This run uses the ASAP7 PDK with modified .lib files. The gates' delay, capacitance and power values were changed, so the results differ from those of the original ASAP7. The other PDK files (.lef, .gds, wire RC) are unchanged.

## config.mk

```make
export PLATFORM = asap7
export DESIGN_NAME = sprite_anim_mapper
export DESIGN_NICKNAME = d
export VERILOG_FILES = /design/src/rtl/sprite_anim_mapper.sv
export SDC_FILE = /design/constraint.sdc
export NUM_CORES = 1
export LEC_CHECK = 0
export BUFFER_PORTS_ARGS = -buffer_cell BUFx4_ASAP7_75t_R
export CAP_MARGIN = 10
export CORE_MARGIN = 1.2
export CORE_UTILIZATION = 30
export CORNER = TC
export DETAILED_ROUTE_END_ITERATION = 8
export GPL_TIMING_DRIVEN = 0
export PLACE_DENSITY_LB_ADDON = 0.1
export SETUP_SLACK_MARGIN = 5.0
export SYNTH_ARGS = -nofsm -noshare
export SYNTH_HDL_FRONTEND = slang
export SYNTH_SLANG_ARGS = --single-unit
export TC_NLDM_LIB_FILES = /design/modified/asap7sc7p5t_AO_RVT_TT_nldm_211120.lib /design/modified/asap7sc7p5t_INVBUF_RVT_TT_nldm_220122.lib /design/modified/asap7sc7p5t_OA_RVT_TT_nldm_211120.lib /design/modified/asap7sc7p5t_SIMPLE_RVT_TT_nldm_211120.lib /design/modified/asap7sc7p5t_SEQ_RVT_TT_nldm_220123.lib
export TNS_END_PERCENT = 5
```

## constraint.sdc

```tcl
# times in ps, capacitances in fF
create_clock -name vga_clk -period 990 [get_ports vga_clk]
set_input_delay 99 -clock vga_clk [delete_from_list [all_inputs] [get_ports vga_clk]]
set_output_delay 99 -clock vga_clk [all_outputs]
set_load 2 [all_outputs]
```

## src/rtl/sprite_anim_mapper.sv

```systemverilog
// Sprite renderer for the VGA pixel path: maps screen coordinates into a multi-frame sprite ROM.
// It applies scale and horizontal flip, resolves transparency and registers 12-bit RGB three cycles after DrawX/DrawY.
module sprite_anim_mapper #(
    parameter int SPR_W       = 21,
    parameter int SPR_H       = 45,
    parameter int NUM_FRAMES  = 4,
    parameter int SCALE_LOG2  = 1,
    parameter int FRAME_TICKS = 8,
    parameter int ADDR_W      = 12,
    parameter int IDX_W       = 5,
    parameter int TRANSP_IDX  = 0,
    localparam int FRAME_W    = (NUM_FRAMES > 1) ? $clog2(NUM_FRAMES) : 1
) (
    input  logic              vga_clk,
    input  logic              Reset,
    input  logic [9:0]        DrawX,
    input  logic [9:0]        DrawY,
    input  logic              blank,
    input  logic              frame_start,
    input  logic [9:0]        pos_x,
    input  logic [9:0]        pos_y,
    input  logic              flip_h,
    input  logic              anim_en,
    input  logic [3:0]        bg_red,
    input  logic [3:0]        bg_green,
    input  logic [3:0]        bg_blue,
    output logic [ADDR_W-1:0] rom_address,
    input  logic [IDX_W-1:0]  rom_q,
    output logic [IDX_W-1:0]  pal_index,
    input  logic [3:0]        pal_red,
    input  logic [3:0]        pal_green,
    input  logic [3:0]        pal_blue,
    output logic [FRAME_W-1:0] frame_sel,
    output logic [3:0]        red,
    output logic [3:0]        green,
    output logic [3:0]        blue
);

    localparam int TICK_W     = (FRAME_TICKS > 1) ? $clog2(FRAME_TICKS) : 1;
    localparam int PIX_W      = SPR_W << SCALE_LOG2;
    localparam int PIX_H      = SPR_H << SCALE_LOG2;
    localparam int FRAME_SIZE = SPR_W * SPR_H;

    logic [9:0]         r_spos_x;
    logic [9:0]         r_spos_y;
    logic               r_sflip;
    logic [TICK_W-1:0]  r_tick;
    logic [FRAME_W-1:0] r_frame_sel;

    logic [ADDR_W-1:0]  r_rom_address;
    logic               r_hit_a;
    logic               r_blank_a;
    logic [11:0]        r_bg_a;
    logic               r_hit_b;
    logic               r_blank_b;
    logic [11:0]        r_bg_b;
    logic [11:0]        r_rgb;

    logic [10:0]        w_lx;
    logic [10:0]        w_ly;
    logic               w_hit;
    logic [9:0]         w_col;
    logic [9:0]         w_row;
    logic [9:0]         w_col_eff;
    logic [ADDR_W-1:0]  w_addr;

    // Local offsets are 11-bit two's complement; bit 10 set means left of / above the sprite.
    always_comb begin
        w_lx      = {1'b0, DrawX} - {1'b0, r_spos_x};
        w_ly      = {1'b0, DrawY} - {1'b0, r_spos_y};
        w_hit     = !w_lx[10] && !w_ly[10] && (w_lx < 11'(PIX_W)) && (w_ly < 11'(PIX_H));
        w_col     = w_lx[9:0] >> SCALE_LOG2;
        w_row     = w_ly[9:0] >> SCALE_LOG2;
        w_col_eff = r_sflip ? (10'(SPR_W - 1) - w_col) : w_col;
        w_addr    = ADDR_W'(r_frame_sel) * ADDR_W'(FRAME_SIZE)
                  + ADDR_W'(w_row) * ADDR_W'(SPR_W)
                  + ADDR_W'(w_col_eff);
    end

    // Shadow registers and animation counters all update on the frame_start edge.
    always_ff @(posedge vga_clk) begin
        if (Reset) begin
            r_spos_x    <= '0;
            r_spos_y    <= '0;
            r_sflip     <= 1'b0;
            r_tick      <= '0;
            r_frame_sel <= '0;
        end else if (frame_start) begin
            r_spos_x <= pos_x;
            r_spos_y <= pos_y;
            r_sflip  <= flip_h;
            if (anim_en) begin
                if (r_tick == TICK_W'(FRAME_TICKS - 1)) begin
                    r_tick <= '0;
                    if (r_frame_sel == FRAME_W'(NUM_FRAMES - 1))
                        r_frame_sel <= '0;
                    else
                        r_frame_sel <= r_frame_sel + 1'b1;
                end else begin
                    r_tick <= r_tick + 1'b1;
                end
            end
        end
    end

    always_ff @(posedge vga_clk) begin
        if (Reset) begin
            r_rom_address <= '0;
            r_hit_a       <= 1'b0;
            r_blank_a     <= 1'b0;
            r_bg_a        <= '0;
            r_hit_b       <= 1'b0;
            r_blank_b     <= 1'b0;
            r_bg_b        <= '0;
            r_rgb         <= '0;
        end else begin
            if (w_hit)
                r_rom_address <= w_addr;
            r_hit_a   <= w_hit;
            r_blank_a <= blank;
            r_bg_a    <= {bg_red, bg_green, bg_blue};
            // Delay one more cycle so hit/blank/bg line up with rom_q.
            r_hit_b   <= r_hit_a;
            r_blank_b <= r_blank_a;
            r_bg_b    <= r_bg_a;
            if (!r_blank_b)
                r_rgb <= '0;
            else if (!r_hit_b || (rom_q == IDX_W'(TRANSP_IDX)))
                r_rgb <= r_bg_b;
            else
                r_rgb <= {pal_red, pal_green, pal_blue};
        end
    end

    assign rom_address = r_rom_address;
    assign pal_index   = rom_q;
    assign frame_sel   = r_frame_sel;
    assign red         = r_rgb[11:8];
    assign green       = r_rgb[7:4];
    assign blue        = r_rgb[3:0];

endmodule

```

## asap7_excerpts/config.mk

```make
# Some lines of asap7/config.mk
# The design's config.mk overrides what is set with ?=.
export DONT_USE_CELLS          = *x1p*_ASAP7* *xp*_ASAP7*
export DONT_USE_CELLS          += SDF* ICG*
export IO_PLACER_H             ?= M4
export IO_PLACER_V             ?= M5
export PLACE_DENSITY ?= 0.60
export MIN_ROUTING_LAYER       ?= M2
export MIN_CLK_ROUTING_LAYER   ?= M4
export MAX_ROUTING_LAYER       ?= M7
```

## asap7_excerpts/tech.lef

```lef
# Some lines of asap7/lef/asap7_tech_1x_201209.lef
LAYER M2
  TYPE ROUTING ;
  DIRECTION HORIZONTAL ;
  WIDTH 0.018 ;
  PITCH 0.045 0.036 ;
END M2
LAYER M3
  TYPE ROUTING ;
  DIRECTION VERTICAL ;
  PITCH 0.036 ;
  WIDTH 0.018 ;
END M3
LAYER M4
  TYPE ROUTING ;
  DIRECTION HORIZONTAL ;
  PITCH 0.048 ;
  WIDTH 0.024 ;
END M4
LAYER M5
  TYPE ROUTING ;
  DIRECTION VERTICAL ;
  PITCH 0.048 ;
  WIDTH 0.024 ;
END M5
LAYER M6
  TYPE ROUTING ;
  DIRECTION HORIZONTAL ;
  PITCH 0.064 ;
  WIDTH 0.032 ;
END M6
LAYER M7
  TYPE ROUTING ;
  DIRECTION VERTICAL ;
  PITCH 0.064 ;
  WIDTH 0.032 ;
  TYPE ROUTING ;
  DIRECTION VERTICAL ;
END M7
# Some lines of asap7/lef/asap7sc7p5t_28_R_1x_220121a.lef
SITE asap7sc7p5t
  CLASS CORE ;
  SIZE 0.054 BY 0.270 ;
END asap7sc7p5t
```

## asap7_excerpts/setRC.tcl

```tcl
# Some lines of asap7/setRC.tcl
# kohm/um and fF/um, for estimates until the routed wires are extracted.
set_layer_rc -layer M2 -resistance 4.62311E-02 -capacitance 1.84542E-01
set_layer_rc -layer M3 -resistance 3.63251E-02 -capacitance 1.53955E-01
set_layer_rc -layer M4 -resistance 2.03083E-02 -capacitance 1.89434E-01
set_layer_rc -layer M5 -resistance 1.93005E-02 -capacitance 1.71593E-01
set_layer_rc -layer M6 -resistance 1.18619E-02 -capacitance 1.76146E-01
set_layer_rc -layer M7 -resistance 1.25311E-02 -capacitance 1.47030E-01
set_wire_rc -signal -resistance 3.23151E-02 -capacitance 1.73323E-01
set_wire_rc -clock -resistance 5.13971E-02 -capacitance 1.44549E-01
```

## asap7_excerpts/modified/cells.lib

```liberty
/* Modified .lib (not the original ASAP7 values) */
/* Excerpt of the modified library that the flow read. Cells: for some kinds of gate, the type with
   the most instances after synthesis (run 1). Some cells of the worst setup path after layout (run
   1) are included. Some of that path's arcs have their delay table, with only the index points near
   the path's slews and loads. Of an arc's conditions, only those that set its delay on the path are
   kept. The other tables are samples, cut to their first index points. All files have the units and
   conditions of the first. Other cells, attributes and tables are omitted. */
/* /design/modified/asap7sc7p5t_AO_RVT_TT_nldm_211120.lib (modified) */
library (asap7sc7p5t_AO_RVT_TT_nldm_211120) {
  delay_model : table_lookup;
  capacitive_load_unit (1,ff);
  leakage_power_unit : "1pW";
  time_unit : "1ps";
  voltage_unit : "1V";
  nom_voltage : 0.7;
  lu_table_template (delay_template_7x7_x1) {
    variable_1 : input_net_transition;
    variable_2 : total_output_net_capacitance;
  }
  cell (AO21x1_ASAP7_75t_R) {
    area : 0.08748;
    leakage_power () {
      value : 194.133;
    }
    pin (Y) {
      direction : output;
      function : "(A1 * A2) + (B)";
      timing () {
        related_pin : "A2";
        timing_sense : positive_unate;
        timing_type : combinational;
        cell_fall (delay_template_7x7_x1) {
          index_1 ("10, 20, 40");
          index_2 ("0.72, 1.44, 2.88, 5.76, 11.52");
          values ( \
            "28.8557, 33.1442, 40.4231, 54.1301, 80.793", \
            "33.1408, 37.4176, 44.8264, 58.557, 85.267", \
            "40.1521, 44.6124, 52.2791, 66.0499, 92.6428" \
          );
        }
      }
    }
    pin (A1) {
      direction : input;
      capacitance : 0.567145;
      rise_capacitance : 0.567145;
      fall_capacitance : 0.558429;
    }
    pin (A2) {
      direction : input;
      capacitance : 0.58142;
      rise_capacitance : 0.58142;
      fall_capacitance : 0.581002;
    }
    pin (B) {
      direction : input;
      capacitance : 0.582152;
      rise_capacitance : 0.5758;
      fall_capacitance : 0.582152;
    }
  }
}
/* /design/modified/asap7sc7p5t_INVBUF_RVT_TT_nldm_220122.lib (modified) */
library (asap7sc7p5t_INVBUF_RVT_TT_nldm_211120) {
  lu_table_template (delay_template_7x7_x1) {
    variable_1 : input_net_transition;
    variable_2 : total_output_net_capacitance;
  }
  cell (BUFx2_ASAP7_75t_R) {
    area : 0.0729;
    leakage_power () {
      value : 226.467;
    }
    pin (Y) {
      direction : output;
      function : "A";
      timing () {
        related_pin : "A";
        timing_sense : positive_unate;
        timing_type : combinational;
        cell_fall (delay_template_7x7_x1) {
          index_1 ("5, 10, 20, 40");
          index_2 ("5.76, 11.52, 23.04");
          values ( \
            "34.5468, 47.0317, 71.3289", \
            "36.7496, 49.2352, 73.5768", \
            "41.3, 53.9171, 78.2468", \
            "49.9304, 62.4662, 86.6876" \
          );
        }
      }
    }
    pin (A) {
      direction : input;
      capacitance : 0.662506;
      rise_capacitance : 0.662506;
      fall_capacitance : 0.662445;
    }
  }
  cell (INVx1_ASAP7_75t_R) {
    area : 0.04374;
    leakage_power () {
      value : 128.92;
    }
    pin (Y) {
      direction : output;
      function : "!A";
      timing () {
        related_pin : "A";
        timing_sense : negative_unate;
        timing_type : combinational;
        cell_rise (delay_template_7x7_x1) {
          index_1 ("40, 80, 160");
          index_2 ("1.44, 2.88, 5.76");
          values ( \
            "19.2497, 26.2596, 37.1646", \
            "26.1547, 36.0289, 50.5172", \
            "35.6234, 49.3467, 69.5368" \
          );
        }
      }
    }
    pin (A) {
      direction : input;
      capacitance : 0.644725;
      rise_capacitance : 0.644725;
      fall_capacitance : 0.644433;
    }
  }
}
/* /design/modified/asap7sc7p5t_OA_RVT_TT_nldm_211120.lib (modified) */
library (asap7sc7p5t_OA_RVT_TT_nldm_211120) {
  lu_table_template (delay_template_7x7_x1) {
    variable_1 : input_net_transition;
    variable_2 : total_output_net_capacitance;
  }
  cell (OA211x2_ASAP7_75t_R) {
    area : 0.11664;
    leakage_power () {
      value : 270.943;
    }
    pin (Y) {
      direction : output;
      function : "(A1 * B * C) + (A2 * B * C)";
      timing () {
        related_pin : "B";
        timing_sense : positive_unate;
        timing_type : combinational;
        when : "(A1 * A2 * C)";
        cell_fall (delay_template_7x7_x1) {
          index_1 ("10, 20, 40");
          index_2 ("1.44, 2.88");
          values ( \
            "33.1519, 36.7903", \
            "36.1222, 39.7431", \
            "42.955, 46.528" \
          );
        }
      }
    }
    pin (A1) {
      direction : input;
      capacitance : 0.614996;
      rise_capacitance : 0.608735;
      fall_capacitance : 0.614996;
    }
    pin (A2) {
      direction : input;
      capacitance : 0.651304;
      rise_capacitance : 0.65098;
      fall_capacitance : 0.651304;
    }
    pin (B) {
      direction : input;
      capacitance : 0.496203;
      rise_capacitance : 0.496203;
      fall_capacitance : 0.488312;
    }
    pin (C) {
      direction : input;
      capacitance : 0.509612;
      rise_capacitance : 0.509612;
      fall_capacitance : 0.498779;
    }
  }
}
/* /design/modified/asap7sc7p5t_SIMPLE_RVT_TT_nldm_211120.lib (modified) */
library (asap7sc7p5t_SIMPLE_RVT_TT_nldm_211120) {
  lu_table_template (delay_template_7x7_x1) {
    variable_1 : input_net_transition;
    variable_2 : total_output_net_capacitance;
  }
  power_lut_template (power_template_7x7_x1) {
    variable_1 : input_transition_time;
    variable_2 : total_output_net_capacitance;
  }
  cell (AND2x2_ASAP7_75t_R) {
    area : 0.08748;
    leakage_power () {
      value : 317.546;
    }
    pin (Y) {
      direction : output;
      function : "(A * B)";
      timing () {
        related_pin : "A";
        timing_sense : positive_unate;
        timing_type : combinational;
        cell_rise (delay_template_7x7_x1) {
          index_1 ("5, 10, 20");
          index_2 ("1.44, 2.88");
          values ( \
            "30.021, 35.5569", \
            "31.8924, 37.4116", \
            "35.459, 40.9687" \
          );
        }
      }
    }
    pin (A) {
      direction : input;
      capacitance : 0.579991;
      rise_capacitance : 0.579991;
      fall_capacitance : 0.564124;
    }
    pin (B) {
      direction : input;
      capacitance : 0.631586;
      rise_capacitance : 0.63123;
      fall_capacitance : 0.631586;
    }
  }
  cell (FAx1_ASAP7_75t_R) {
    area : 0.20412;
    leakage_power () {
      value : 352.234;
    }
    pin (CON) {
      direction : output;
      function : "(!A * !B) + (!A * !CI) + (!B * !CI)";
      timing () {
        related_pin : "A";
        timing_sense : negative_unate;
        timing_type : combinational;
        when : "(B * !CI)";
        cell_rise (delay_template_7x7_x1) {
          index_1 ("20, 40, 80, 160");
          index_2 ("0.72, 1.44, 2.88");
          values ( \
            "20.1126, 24.9399, 34.4889", \
            "24.4569, 29.4768, 39.0765", \
            "30.7215, 36.8158, 47.6107", \
            "39.4483, 47.0791, 60.4545" \
          );
        }
      }
      internal_power () {
        related_pin : "CI";
        when : "(!A * B)";
        rise_power (power_template_7x7_x1) {
          index_1 ("5, 10, 20");
          index_2 ("0.72, 1.44");
          values ( \
            "0.17906, 0.179755", \
            "0.177794, 0.178406", \
            "0.173929, 0.175785" \
          );
        }
      }
    }
    pin (SN) {
      direction : output;
      function : "(A * B * !CI) + (A * !B * CI) + (!A * B * CI) + (!A * !B * !CI)";
    }
    pin (A) {
      direction : input;
      capacitance : 1.88177;
      rise_capacitance : 1.87799;
      fall_capacitance : 1.88177;
    }
    pin (B) {
      direction : input;
      capacitance : 2.05661;
      rise_capacitance : 2.05574;
      fall_capacitance : 2.05661;
    }
    pin (CI) {
      direction : input;
      capacitance : 1.53929;
      rise_capacitance : 1.53707;
      fall_capacitance : 1.53929;
    }
  }
  cell (NAND2x1_ASAP7_75t_R) {
    area : 0.08748;
    leakage_power () {
      value : 143.24;
    }
    pin (Y) {
      direction : output;
      function : "(!A) + (!B)";
      timing () {
        related_pin : "A";
        timing_sense : negative_unate;
        timing_type : combinational;
        cell_rise (delay_template_7x7_x1) {
          index_1 ("5, 10");
          index_2 ("0.72, 1.44");
          values ( \
            "12.4525, 16.0096", \
            "14.511, 18.1848" \
          );
        }
      }
    }
    pin (A) {
      direction : input;
      capacitance : 1.42586;
      rise_capacitance : 1.42586;
      fall_capacitance : 1.37372;
    }
    pin (B) {
      direction : input;
      capacitance : 1.42608;
      rise_capacitance : 1.42393;
      fall_capacitance : 1.42608;
    }
  }
  cell (NOR2x1_ASAP7_75t_R) {
    area : 0.08748;
    leakage_power () {
      value : 107.502;
    }
    pin (Y) {
      direction : output;
      function : "(!A * !B)";
      timing () {
        related_pin : "A";
        timing_sense : negative_unate;
        timing_type : combinational;
        cell_rise (delay_template_7x7_x1) {
          index_1 ("5, 10");
          index_2 ("0.72, 1.44");
          values ( \
            "8.26157, 10.759", \
            "9.60001, 12.1172" \
          );
        }
      }
    }
    pin (A) {
      direction : input;
      capacitance : 1.24169;
      rise_capacitance : 1.19504;
      fall_capacitance : 1.24169;
    }
    pin (B) {
      direction : input;
      capacitance : 1.2613;
      rise_capacitance : 1.2613;
      fall_capacitance : 1.25824;
    }
  }
  cell (OR2x2_ASAP7_75t_R) {
    area : 0.08748;
    leakage_power () {
      value : 219.272;
    }
    pin (Y) {
      direction : output;
      function : "(A) + (B)";
      timing () {
        related_pin : "A";
        timing_sense : positive_unate;
        timing_type : combinational;
        cell_fall (delay_template_7x7_x1) {
          index_1 ("80, 160");
          index_2 ("1.44, 2.88, 5.76");
          values ( \
            "54.2186, 59.3408, 67.6262", \
            "67.2679, 72.7779, 81.5578" \
          );
        }
      }
    }
    pin (A) {
      direction : input;
      capacitance : 0.689135;
      rise_capacitance : 0.673823;
      fall_capacitance : 0.689135;
    }
    pin (B) {
      direction : input;
      capacitance : 0.708239;
      rise_capacitance : 0.708239;
      fall_capacitance : 0.7066;
    }
  }
  cell (XNOR2x2_ASAP7_75t_R) {
    area : 0.16038;
    leakage_power () {
      value : 482.535;
    }
    pin (Y) {
      direction : output;
      function : "(A * B) + (!A * !B)";
      timing () {
        related_pin : "B";
        timing_sense : negative_unate;
        timing_type : combinational;
        when : "!A";
        cell_fall (delay_template_7x7_x1) {
          index_1 ("5, 10, 20");
          index_2 ("1.44, 2.88, 5.76");
          values ( \
            "29.3514, 32.4941, 37.6036", \
            "30.6273, 33.7409, 38.855", \
            "32.8849, 36.0194, 41.1267" \
          );
        }
      }
      internal_power () {
        related_pin : "B";
        when : "!A";
        rise_power (power_template_7x7_x1) {
          index_1 ("5, 10");
          index_2 ("1.44, 2.88");
          values ( \
            "0.455413, 0.462702", \
            "0.451731, 0.458718" \
          );
        }
      }
    }
    pin (A) {
      direction : input;
      capacitance : 1.245;
      rise_capacitance : 1.23954;
      fall_capacitance : 1.245;
    }
    pin (B) {
      direction : input;
      capacitance : 1.20365;
      rise_capacitance : 1.20365;
      fall_capacitance : 1.06979;
    }
  }
}
/* /design/modified/asap7sc7p5t_SEQ_RVT_TT_nldm_220123.lib (modified) */
library (asap7sc7p5t_SEQ_RVT_TT_nldm_220123) {
  lu_table_template (delay_template_7x7) {
    variable_1 : input_net_transition;
    variable_2 : total_output_net_capacitance;
  }
  power_lut_template (passive_power_template_7x1) {
    variable_1 : input_transition_time;
  }
  cell (DFFHQNx1_ASAP7_75t_R) {
    area : 0.2916;
    leakage_power () {
      value : 530.692;
    }
    pin (QN) {
      direction : output;
      function : "IQN";
      timing () {
        related_pin : "CLK";
        timing_sense : non_unate;
        timing_type : rising_edge;
        cell_fall (delay_template_7x7) {
          index_1 ("40, 80");
          index_2 ("2.88, 5.76");
          values ( \
            "67.4946, 79.5536", \
            "75.0035, 87.0698" \
          );
        }
      }
    }
    pin (CLK) {
      direction : input;
      capacitance : 0.598167;
      rise_capacitance : 0.597828;
      fall_capacitance : 0.598167;
      internal_power () {
        when : "(!D * !QN)";
        fall_power (passive_power_template_7x1) {
          index_1 ("5, 10");
          values ( \
            "0.556622, 0.553293" \
          );
        }
      }
    }
    pin (D) {
      direction : input;
      capacitance : 0.704116;
      rise_capacitance : 0.704116;
      fall_capacitance : 0.70019;
    }
    ff (IQN,IQNN) {
      clocked_on : "CLK";
      next_state : "!D";
    }
  }
}
```

The following results are with the modified .lib, not the original.
# Word-level counts from Yosys, hierarchy flattened
# Cells that the tools add are included.
dict set report word_totals {
  inputBits 75
  register_bits 78
  wordCells 42
}
dict set report classes {
  n_eq_ne 2
  n_reduce_logical 11
  addsub 7
  n_mul 2
  bitwise 1
  mux 4
  n_lt_le_gt_ge 2
}
# operator count
set op_table {}
lappend op_table {{$sub 10x10->11} 2}
lappend op_table {{$add 12x10->12} 1}
lappend op_table {{$add 12x12->12} 1}
lappend op_table {{$mul 2x10->12 const B} 1}
lappend op_table {{$mul 9x5->12 const B} 1}
lappend op_table {{$mux 12} 1}
lappend op_table {{$lt 11x6->1 const B} 1}
lappend op_table {{$lt 11x7->1 const B} 1}
lappend op_table {{$mux 10} 1}
lappend op_table {{$sub 5x9->10 const A} 1}
lappend op_table {{$logic_not 5->1} 1}
lappend op_table {{$add 3x1->3 const B} 1}
lappend op_table {{$eq 3x3->1 const B} 1}
lappend op_table {{$logic_and 1x1->1} 3}
lappend op_table {{$logic_not 1->1} 3}
lappend op_table {{$mux 3} 1}
lappend op_table {{$reduce_and 3->1} 1}
lappend op_table {{$add 2x1->2 const B} 1}
lappend op_table {{$eq 2x2->1 const B} 1}
lappend op_table {{$mux 2} 1}
lappend op_table {{$reduce_and 2->1} 1}
lappend op_table {{$reduce_or 2->1} 1}
lappend op_table {{$logic_or 1x1->1} 1}
lappend op_table {{$not 1->1} 1}

# Longest topological paths before layout
# Gate-level depths: netlist (run 1).
dict set report logic_depth {
  word_depth 5
  depth_mapped 26
  depth_no_buf 26
}

# Worst setup path after synthesis (run 1)
# OpenSTA, ideal clock, no wires.
dict set report synth_path {
  kind {input-to-reg}
  startpoint {in DrawX[0]}
  endpoint {reg r_rom_address[11], in the netlist rom_address[11]}
  stages 19
  arrival_time_ps 840.8
  path_slack_ps 142.8
  path_buffers 1
  path_cell_list {NOR2x1 -> FAx1 -> OR2x2 -> AO21x1 -> BUFx2 -> AO21x1 -> OA21x2 -> XNOR2x2 -> FAx1 -> FAx1 -> FAx1 -> MAJx2 -> MAJx2 -> MAJx2 -> MAJx2 -> XNOR2x2 -> XNOR2x2 -> OR4x1 -> OA211x2}
}
dict set report synth_between {
  elab_chain_len 5
}
# element line_no
set synth_rtl {}
lappend synth_rtl {{start, declared} 16} ;# input logic [9:0] DrawX,
lappend synth_rtl {{$sub 10x10->11 (*)} 69} ;# w_lx = {1'b0, DrawX} - {1'b0, r_spos_x};
lappend synth_rtl {{parallel branches: the longest is 4 deep, another holds $add 12x10->12} -}
lappend synth_rtl {{end signal, assigned} 118} ;# r_rom_address <= w_addr;
lappend synth_rtl {{end, declared} 50} ;# logic [ADDR_W-1:0] r_rom_address;
# Every way passes the cells marked *.
# A chain may end at the register's enable or synchronous reset.

# Final worst setup path (run 1)
dict set report layout_path {
  startpoint {reg r_spos_x[1]}
  endpoint {reg r_rom_address[11], in the netlist rom_address[11]}
}
dict set report layout_between {
  elab_chain_len 5
}
# element line_no
set layout_rtl {}
lappend layout_rtl {{start, declared} 44} ;# logic [9:0] r_spos_x;
lappend layout_rtl {{start signal, assigned} 89} ;# r_spos_x <= pos_x;
lappend layout_rtl {{$sub 10x10->11 (*)} 69}
lappend layout_rtl {{parallel branches: the longest is 4 deep, another holds $add 12x10->12} -}
# Marks and branches as above.

# Use of the excerpt's cells after synthesis (run 1)
# lib_cell count total_area_um2
set synth_cell_usage {}
lappend synth_cell_usage {INVx1 80 3.499}
lappend synth_cell_usage {DFFHQNx1 78 22.745}
lappend synth_cell_usage {NAND2x1 59 5.161}
lappend synth_cell_usage {XNOR2x2 58 9.302}
lappend synth_cell_usage {OA211x2 40 4.666}
lappend synth_cell_usage {NOR2x1 35 3.062}
lappend synth_cell_usage {AND2x2 32 2.799}
lappend synth_cell_usage {BUFx2 31 2.260}
lappend synth_cell_usage {FAx1 30 6.124}
lappend synth_cell_usage {AO21x1 14 1.225}
lappend synth_cell_usage {OR2x2 14 1.225}
lappend synth_cell_usage {{types not in the excerpt (33)} 157 19.756}
lappend synth_cell_usage {{all cells} 628 81.823}

# Worst setup path after layout (run 1), arc by arc
# Extracted parasitics: loads include the wires, and delays are computed at the effective capacitance, not at the whole load.
dict set report layout_path_start {
  kind {reg-to-reg}
  launch_clock_arrival_ps 93.9
}
# lib_cell arc edges input_wire_delay_ps input_transition_ps output_load_fF arc_delay_ps
set layout_arcs {}
lappend layout_arcs {DFFHQNx1 {CLK to QN} {rise to fall} 0.0 41.2 4.50 74.3}
lappend layout_arcs {INVx1 {A to Y} {fall to rise} 0.3 46.0 2.18 24.0}
lappend layout_arcs {FAx1 {B to SN} {rise to fall} 0.2 28.7 5.17 103.5}
lappend layout_arcs {OR2x2 {A to Y} {fall to fall} 0.7 129.2 1.35 61.9}
lappend layout_arcs {AO21x1 {A2 to Y} {fall to fall} 0.1 19.2 0.77 33.1}
lappend layout_arcs {BUFx2 {A to Y} {fall to fall} 0.1 14.4 6.80 40.6}
lappend layout_arcs {AO21x1 {A2 to Y} {fall to fall} 0.8 36.9 3.86 55.6}
lappend layout_arcs {OA21x2 {A2 to Y} {fall to fall} 0.3 45.1 1.18 31.3}
lappend layout_arcs {XNOR2x2 {B to Y} {fall to rise} 0.1 10.1 2.14 26.8}
lappend layout_arcs {FAx1 {CI to SN} {rise to fall} 0.5 14.3 1.96 52.6}
lappend layout_arcs {FAx1 {A to CON} {fall to rise} 0.1 53.0 2.21 37.2}
lappend layout_arcs {FAx1 {CON to SN} {rise to fall} 0.0 51.6 1.67 22.3}
lappend layout_arcs {FAx1 {CI to CON} {fall to rise} 0.1 45.5 3.66 46.0}
lappend layout_arcs {FAx1 {CON to SN} {rise to fall} 0.0 71.4 1.62 25.3}
lappend layout_arcs {MAJx2 {A to Y} {fall to fall} 0.2 44.8 1.12 31.1}
lappend layout_arcs {MAJx2 {C to Y} {fall to fall} 0.1 9.9 2.34 25.9}
lappend layout_arcs {MAJx2 {C to Y} {fall to fall} 0.2 14.4 1.15 24.6}
lappend layout_arcs {MAJx2 {C to Y} {fall to fall} 0.1 10.9 1.13 23.7}
lappend layout_arcs {XNOR2x2 {B to Y} {fall to rise} 0.1 9.6 1.49 25.5}
lappend layout_arcs {XNOR2x2 {B to Y} {rise to fall} 0.3 11.0 1.49 30.9}
lappend layout_arcs {OR4x1 {D to Y} {fall to fall} 0.3 10.8 0.56 51.7}
lappend layout_arcs {OA211x2 {B to Y} {fall to fall} 0.0 19.3 0.75 34.2}
dict set report layout_path_end {
  arrival_time_ps 980.4
  required_time_ps 1086.0
  path_slack_ps 105.6
}

The following results are with the modified .lib, not the original.
==> impl_metrics.py, run 1 <==
metrics = {
    "logic_synthesis": {
        "ys_ff_latch": 78,
        "ys_top_cells_by_count": "INVx1 (80), DFFHQNx1 (78), NAND2x1 (59)",
        "synth.area.top_cells": "DFFHQNx1 (28%), XNOR2x2 (11%), FAx1 (7.5%)",
        "syn_nets": 733,
        "syn_inst": 628,
        "yosys.area.top_type_share_pct": 27.80,
        "async_flop_share_pct": 0,
        "synthFlopType": "DFFHQNx1",
        "netlist.top_cell.by_area": "DFFHQNx1",
        "syn_area_um2": 81.82,
        "synth-seq-area-share_pct": 27.80,
        "ys_types": 44,
        "yosysMostFrequentCell": "INVx1",
        "yosysWarnings": 1,
        "avgSynthCellArea_um2": 0.1303,
    },
    "global_route": {
        "grt_pass1_vias": 5276,
        "overflow": 0,
        "grt_usage_pct": 5.731,
        "grt_pass1_wl_um": 2659,
        "grt_max_degree": 17,
    },
    "die": {
        "num_rows": 60,
        "io_pins": 106,
        "die_h_um": 18.91,
        "core-area_um2": 266.8,
        "start_util_pct": 30.67,
        "die_x_um": 18.91,
        "die_area_um2": 357.7,
    },
    "setup_path": {
        "worstSetupEndpointType": "flop",
        "crit_path_max_fanout": 6,
        "crit_path_max_incr_delay_ps": 104,
        "worstPathBufferInverterCount": 2,
        "required_ps": 1086,
        "critPathKind": "reg -> reg",
        "crit_arrival_ps": 980,
        "path_cells": "INVx1, FAx1, OR2x2, AO21x1, BUFx2, AO21x1, OA21x2, XNOR2x2, FAx1, FAx1, FAx1, MAJx2, MAJx2, MAJx2, MAJx2, XNOR2x2, XNOR2x2, OR4x1, OA211x2",
        "cpLargestDelayFamily": "adder cells",
        "start_kind": "flop",
        "cp_slowest_cell": "FAx1",
    },
    "clock_tree": {
        "clock_path_buffers": 2,
        "numCtsBuffers": 9,
        "clock-sinks": 78,
        "post-cts-setup-buffer-count": 0,
        "holdBufCountCts": 0,
        "clkLatencyLatePin_ps": 96,
        "clk_pin_slew_worst_paths_ps": 45,
        "cts_resized": 0,
        "cts_max_level": 3,
        "root_buffer": "BUFx4",
        "tritoncts": "built",
    },
    "sta": {
        "slew_headroom_pct": 37.14,
        "fin_skew_ps": 8.174,
        "rsz0062_at_grt": "false",
        "tns_ps": 0,
        "tightest_slew_ps": 201.1,
        "slew_viol_final": 0,
        "timing.final.crit_period_ps": 884.4,
        "finalHoldViolCount": 0,
        "post-route-period-util_pct": 89.33,
        "fmax_mhz": 1131,
        "setup_violations": 0,
    },
    "placement": {
        "io_buffers": 100,
        "hpwl_um": 1417,
        "gp_congestion": 0.5480,
    },
    "routing": {
        "drt_first_pass_iters": 4,
        "drc_errors": 0,
        "vias_per_cell": 6.341,
        "ant_nets": 0,
        "finalWirelength_um": 1664,
        "drtIter0Drc": 113,
        "vias": 5479,
        "drt-wirelength-per-cell_um": 1.926,
    },
    "worst_hold_path": {
        "hp-class": "in -> reg",
    },
    "power_and_ir_drop": {
        "ir_drop_mv": 1.970,
        "power_density_nw_per_um2": 5116,
        "power.total_uw": 500.8,
        "p_leak_nw": 154.7,
    },
    "flow_run": {
        "max-cap-violations": 0,
    },
    "final_layout": {
        "antenna_cells": 0,
        "area_delta_synth_final_pct": 19.62,
        "fill_cells": 1288,
        "finalCoreUtilization_pct": 36.68,
        "drive_gt1_share_pct": 47.98,
        "nNetsFinal": 844,
    },
    "run_status": {
        "status": "complete, no violations",
    },
}
stage by stage:
stage               hold slack [ps]  setup slack, ps  instances  cell area [um^2]
floorplan                     47.89            142.8        628             81.82
global placement              48.06            49.41        848             95.53
detailed placement            48.22            42.04        848             95.53
CTS                           35.49            98.30        864             97.88
global route                  30.90            71.45        864             97.88
finish                        38.92            105.6        864             97.88
path summary, 6_finish.rpt:
check	slack (ps)	cells after the start	to	start
setup / recovery	106	19	rom_address[11]	r_spos_x[1]
hold / removal	39	2	r_spos_y[3]	pos_y[3]
setup reg to reg	106	19	rom_address[11]	r_spos_x[1]
hold reg to reg	43	1	r_bg_b[2]	r_bg_a[2]
flip-flops by register name, summed over array words and instances (netlist names), 2 cells and up:
| register | flops |
|---|---|
| r_rgb | 12 |
| r_bg_a | 12 |
| r_tick | 3 |
| rom_address | 12 |
| frame_sel | 2 |
| r_spos_y | 10 |
| r_bg_b | 12 |
| r_spos_x | 10 |
cells by family (layout without fill, tap and decap cells):
family	count (synthesis)	after routing	share of synthesized area [%]
AO/OA/AOI/OAI	119	119	17.80
XOR/XNOR	74	74	14.50
adder cells (fa/ha/maj)	40	40	9.088
buffers and inverters	119	235	8.250
flip-flops	78	78	27.80
AND/OR/NAND/NOR	198	198	22.56
final cells by class:
type | count | area [um^2] | area share [%]
Multi-Input combinational cell | 431 | 52.33 | 53.46
Sequential cell | 78 | 22.74 | 23.24
Clock inverter | 7 | 1.429 | 1.460
Tap cell | 120 | 3.499 | 3.575
Clock buffer | 9 | 0.9185 | 0.9385
Inverter | 80 | 3.499 | 3.575
Buffer | 39 | 3.251 | 3.322
Timing Repair Buffer | 100 | 10.21 | 10.43
cells in the final DEF, fill, tap and decap left out, types with 8 or more instances in the layout:
cell type / instances
AND3x1: 15
FAx1: 30
OA21x2: 10
AND2x2: 32
BUFx4: 109
AO21x2: 8
INVx1: 80
OR3x1: 13
OA211x2: 40
OR2x2: 14
NOR2x1: 35
XOR2x2: 16
DFFHQNx1: 78
OAI21x1: 12
XNOR2x2: 58
MAJx2: 10
AND5x1: 9
AO21x1: 14
BUFx2: 31
NAND2x1: 59
worst register-to-register path: cells and delay by family, from the launching register on:
kind / cells / stage delay [ps]
adders and majority gates: 8 / 394
AOI/OAI and AO/OA: 4 / 155
and+or+nand+nor: 2 / 115
xor gates and xnor gates: 3 / 84
DFF: 1 / 74
buffers and inverters: 2 / 65
layer usage:
layer / wire length, um / GRT usage, % / vias up
M7: 0 / 0 / -
M6: 0 / 0 / 0
M5: 57 / 1.877 / 0
M4: 111 / 1.935 / 46
M3: 777 / 11.20 / 218
M2: 718 / 13.02 / 2976
M1: - / - / 2239
where the power goes:
| part | switching (mW) | internal, mW |
|---|---|---|
| Combinational | 0.164 | 0.161 |
| Sequential | 0.00301 | 0.0931 |
| Clock | 0.0496 | 0.0309 |
| Total | 0.216 | 0.284 |
No activity file was read; power rests on OpenSTA's default activity.
==> inputs of run 2 (changes only) <==
--- a/config.mk
+++ b/config.mk
@@ -12,7 +12,7 @@
 export CORNER = TC
 export DETAILED_ROUTE_END_ITERATION = 8
 export GPL_TIMING_DRIVEN = 0
-export PLACE_DENSITY_LB_ADDON = 0.1
+export PLACE_DENSITY_LB_ADDON = 0.2
 export SETUP_SLACK_MARGIN = 5.0
 export SYNTH_ARGS = -nofsm -noshare
 export SYNTH_HDL_FRONTEND = slang
The following results are with the modified .lib, not the original.
==> run 2 against run 1 <==
Effect of this change:
- hold slack improved by 0.97 ps
- global-route usage fell by 0.29 points
- utilization barely moved
- first-iteration DRC count rose by 13%
- power fell by 0.52%
- sequential power barely moved
- critical endpoint unchanged
- largest power group unchanged
==> impl_metrics.py, run 2 (synthesis results as in run 1) <==
metrics = {
    "die": {
        "start_util_pct": 30.67,
        "num_rows": 60,
        "die_x_um": 18.91,
        "core-area_um2": 266.8,
        "io_pins": 106,
        "die_h_um": 18.91,
        "die_area_um2": 357.7,
    },
    "routing": {
        "drt_first_pass_iters": 4,
        "wl_m4_um": 125,
        "drt-wirelength-per-cell_um": 1.853,
        "wl_m2_um": 723,
        "finalWirelength_um": 1601,
        "ant_nets": 0,
        "drc_errors": 0,
        "vias": 5479,
        "vias_per_cell": 6.341,
        "m3_length_um": 707,
        "drtIter0Drc": 128,
    },
    "clock_tree": {
        "clk_pin_slew_worst_paths_ps": 45,
        "holdBufCountCts": 0,
        "post-cts-setup-buffer-count": 0,
        "clock-sinks": 78,
        "clock_path_buffers": 2,
        "root_buffer": "BUFx4",
        "tritoncts": "built",
        "numCtsBuffers": 9,
        "cts_max_level": 3,
        "clkLatencyLatePin_ps": 95,
        "cts_resized": 0,
    },
    "setup_path": {
        "critPathKind": "reg -> reg",
        "worstSetupEndpointType": "flop",
        "start_kind": "flop",
        "path_cells": "INVx1, FAx1, OR2x2, AO21x1, BUFx2, AO21x1, OA21x2, XNOR2x2, FAx1, FAx1, FAx1, MAJx2, MAJx2, MAJx2, MAJx2, XNOR2x2, XNOR2x2, OR4x1, OA211x2",
        "crit_path_max_fanout": 6,
        "crit_path_max_incr_delay_ps": 105,
        "cpLargestDelayFamily": "adder cells",
        "crit_arrival_ps": 980,
        "cp_slowest_cell": "FAx1",
        "worstPathBufferInverterCount": 2,
        "required_ps": 1083,
    },
    "global_route": {
        "overflow": 0,
        "grt_max_degree": 17,
        "grt_usage_pct": 5.446,
        "grt_pass1_wl_um": 2582,
        "grt_pass1_vias": 5246,
    },
    "final_layout": {
        "nNetsFinal": 844,
        "layout_common_cells": "BUFx4 (109), INVx1 (80), DFFHQNx1 (78)",
        "drive_gt1_share_pct": 47.98,
        "design_area_um2": 97.93,
        "antenna_cells": 0,
        "area_delta_synth_final_pct": 19.69,
        "fill_cells": 1286,
        "final_common_cell": "BUFx4",
    },
    "sta": {
        "finalHoldViolCount": 0,
        "post-route-period-util_pct": 89.53,
        "tns_ps": 0,
        "slew_viol_final": 0,
        "slew_headroom_pct": 39.21,
        "tightest_slew_ps": 194.5,
        "rsz0062_at_grt": "false",
        "fmax_mhz": 1128,
        "fin_skew_ps": 8.434,
        "timing.final.crit_period_ps": 886.4,
        "setup_violations": 0,
    },
    "run_status": {
        "status": "complete, no violations",
    },
    "placement": {
        "io_buffers": 100,
        "dpl_cell_area_um2": 95.53,
        "gp_congestion": 0.5554,
        "hpwl_um": 1358,
    },
    "worst_hold_path": {
        "hp-class": "in -> reg",
    },
    "power_and_ir_drop": {
        "power_density_nw_per_um2": 5087,
        "ir_drop_mv": 2.332,
        "p_leak_nw": 154.6,
    },
    "flow_run": {
        "max-cap-violations": 0,
    },
}
[run 2: changes by cell type in the layout (fill, tap and decap cells not counted)]
cell / before / now
INVx8: 1 / 2
INVx4: 1 / 0
CKINVDCx5p33: 0 / 2
CKINVDCx8: 2 / 0
[run 2: power breakdown]
part	total (mW)	switching, mW	internal (mW)
logic	0.322	0.162	0.161
registers	0.0961	0.00303	0.0931
clock network	0.0798	0.0489	0.0308
[run 2: stage by stage]
stage               hold WS, ps  setup slack [ps]  total power [mW]  std cells  util, %
finish                    39.90             103.6            0.4982        864    36.70
global route              33.37             65.07            0.5192        864    36.70
CTS                       36.71             98.92            0.5027        864    36.70
detailed placement        48.21             46.23            0.4250        848    35.80
global placement          48.17             54.53            0.4234        848    35.80
floorplan                 47.89             142.8            0.3895        628        -
[run 2: path summary, 6_finish.rpt]
path,start,end,slack (ps),cells past startpoint
worst max-delay path,r_spos_x[1],rom_address[11],104,19
worst min-delay path,pos_y[5],r_spos_y[5],40,2
worst max register to register,r_spos_x[1],rom_address[11],104,19
worst min register to register,r_hit_a,r_hit_b,40,1
[run 2: layout make-up]
cell class                      count  area, um^2  share of cell area [%]
Multi-Input combinational cell    431       52.33                   53.43
Sequential cell                    78       22.74                   23.22
Timing Repair Buffer              100       10.21                   10.42
Inverter                           80       3.499                   3.573
Tap cell                          120       3.499                   3.573
Buffer                             39       3.251                   3.320
Clock inverter                      7       1.487                   1.519
Clock buffer                        9      0.9185                  0.9379
[run 2: per-layer routing]
metal | up-vias | track usage (%) | share of wire, %
M7 | - | 0 | 0
M6 | 0 | 0 | 0
M4 | 43 | 2.021 | 7.8
M1 | 2240 | - | -
M5 | 0 | 1.355 | 2.8
M3 | 257 | 10.04 | 44
M2 | 2939 | 13.31 | 45
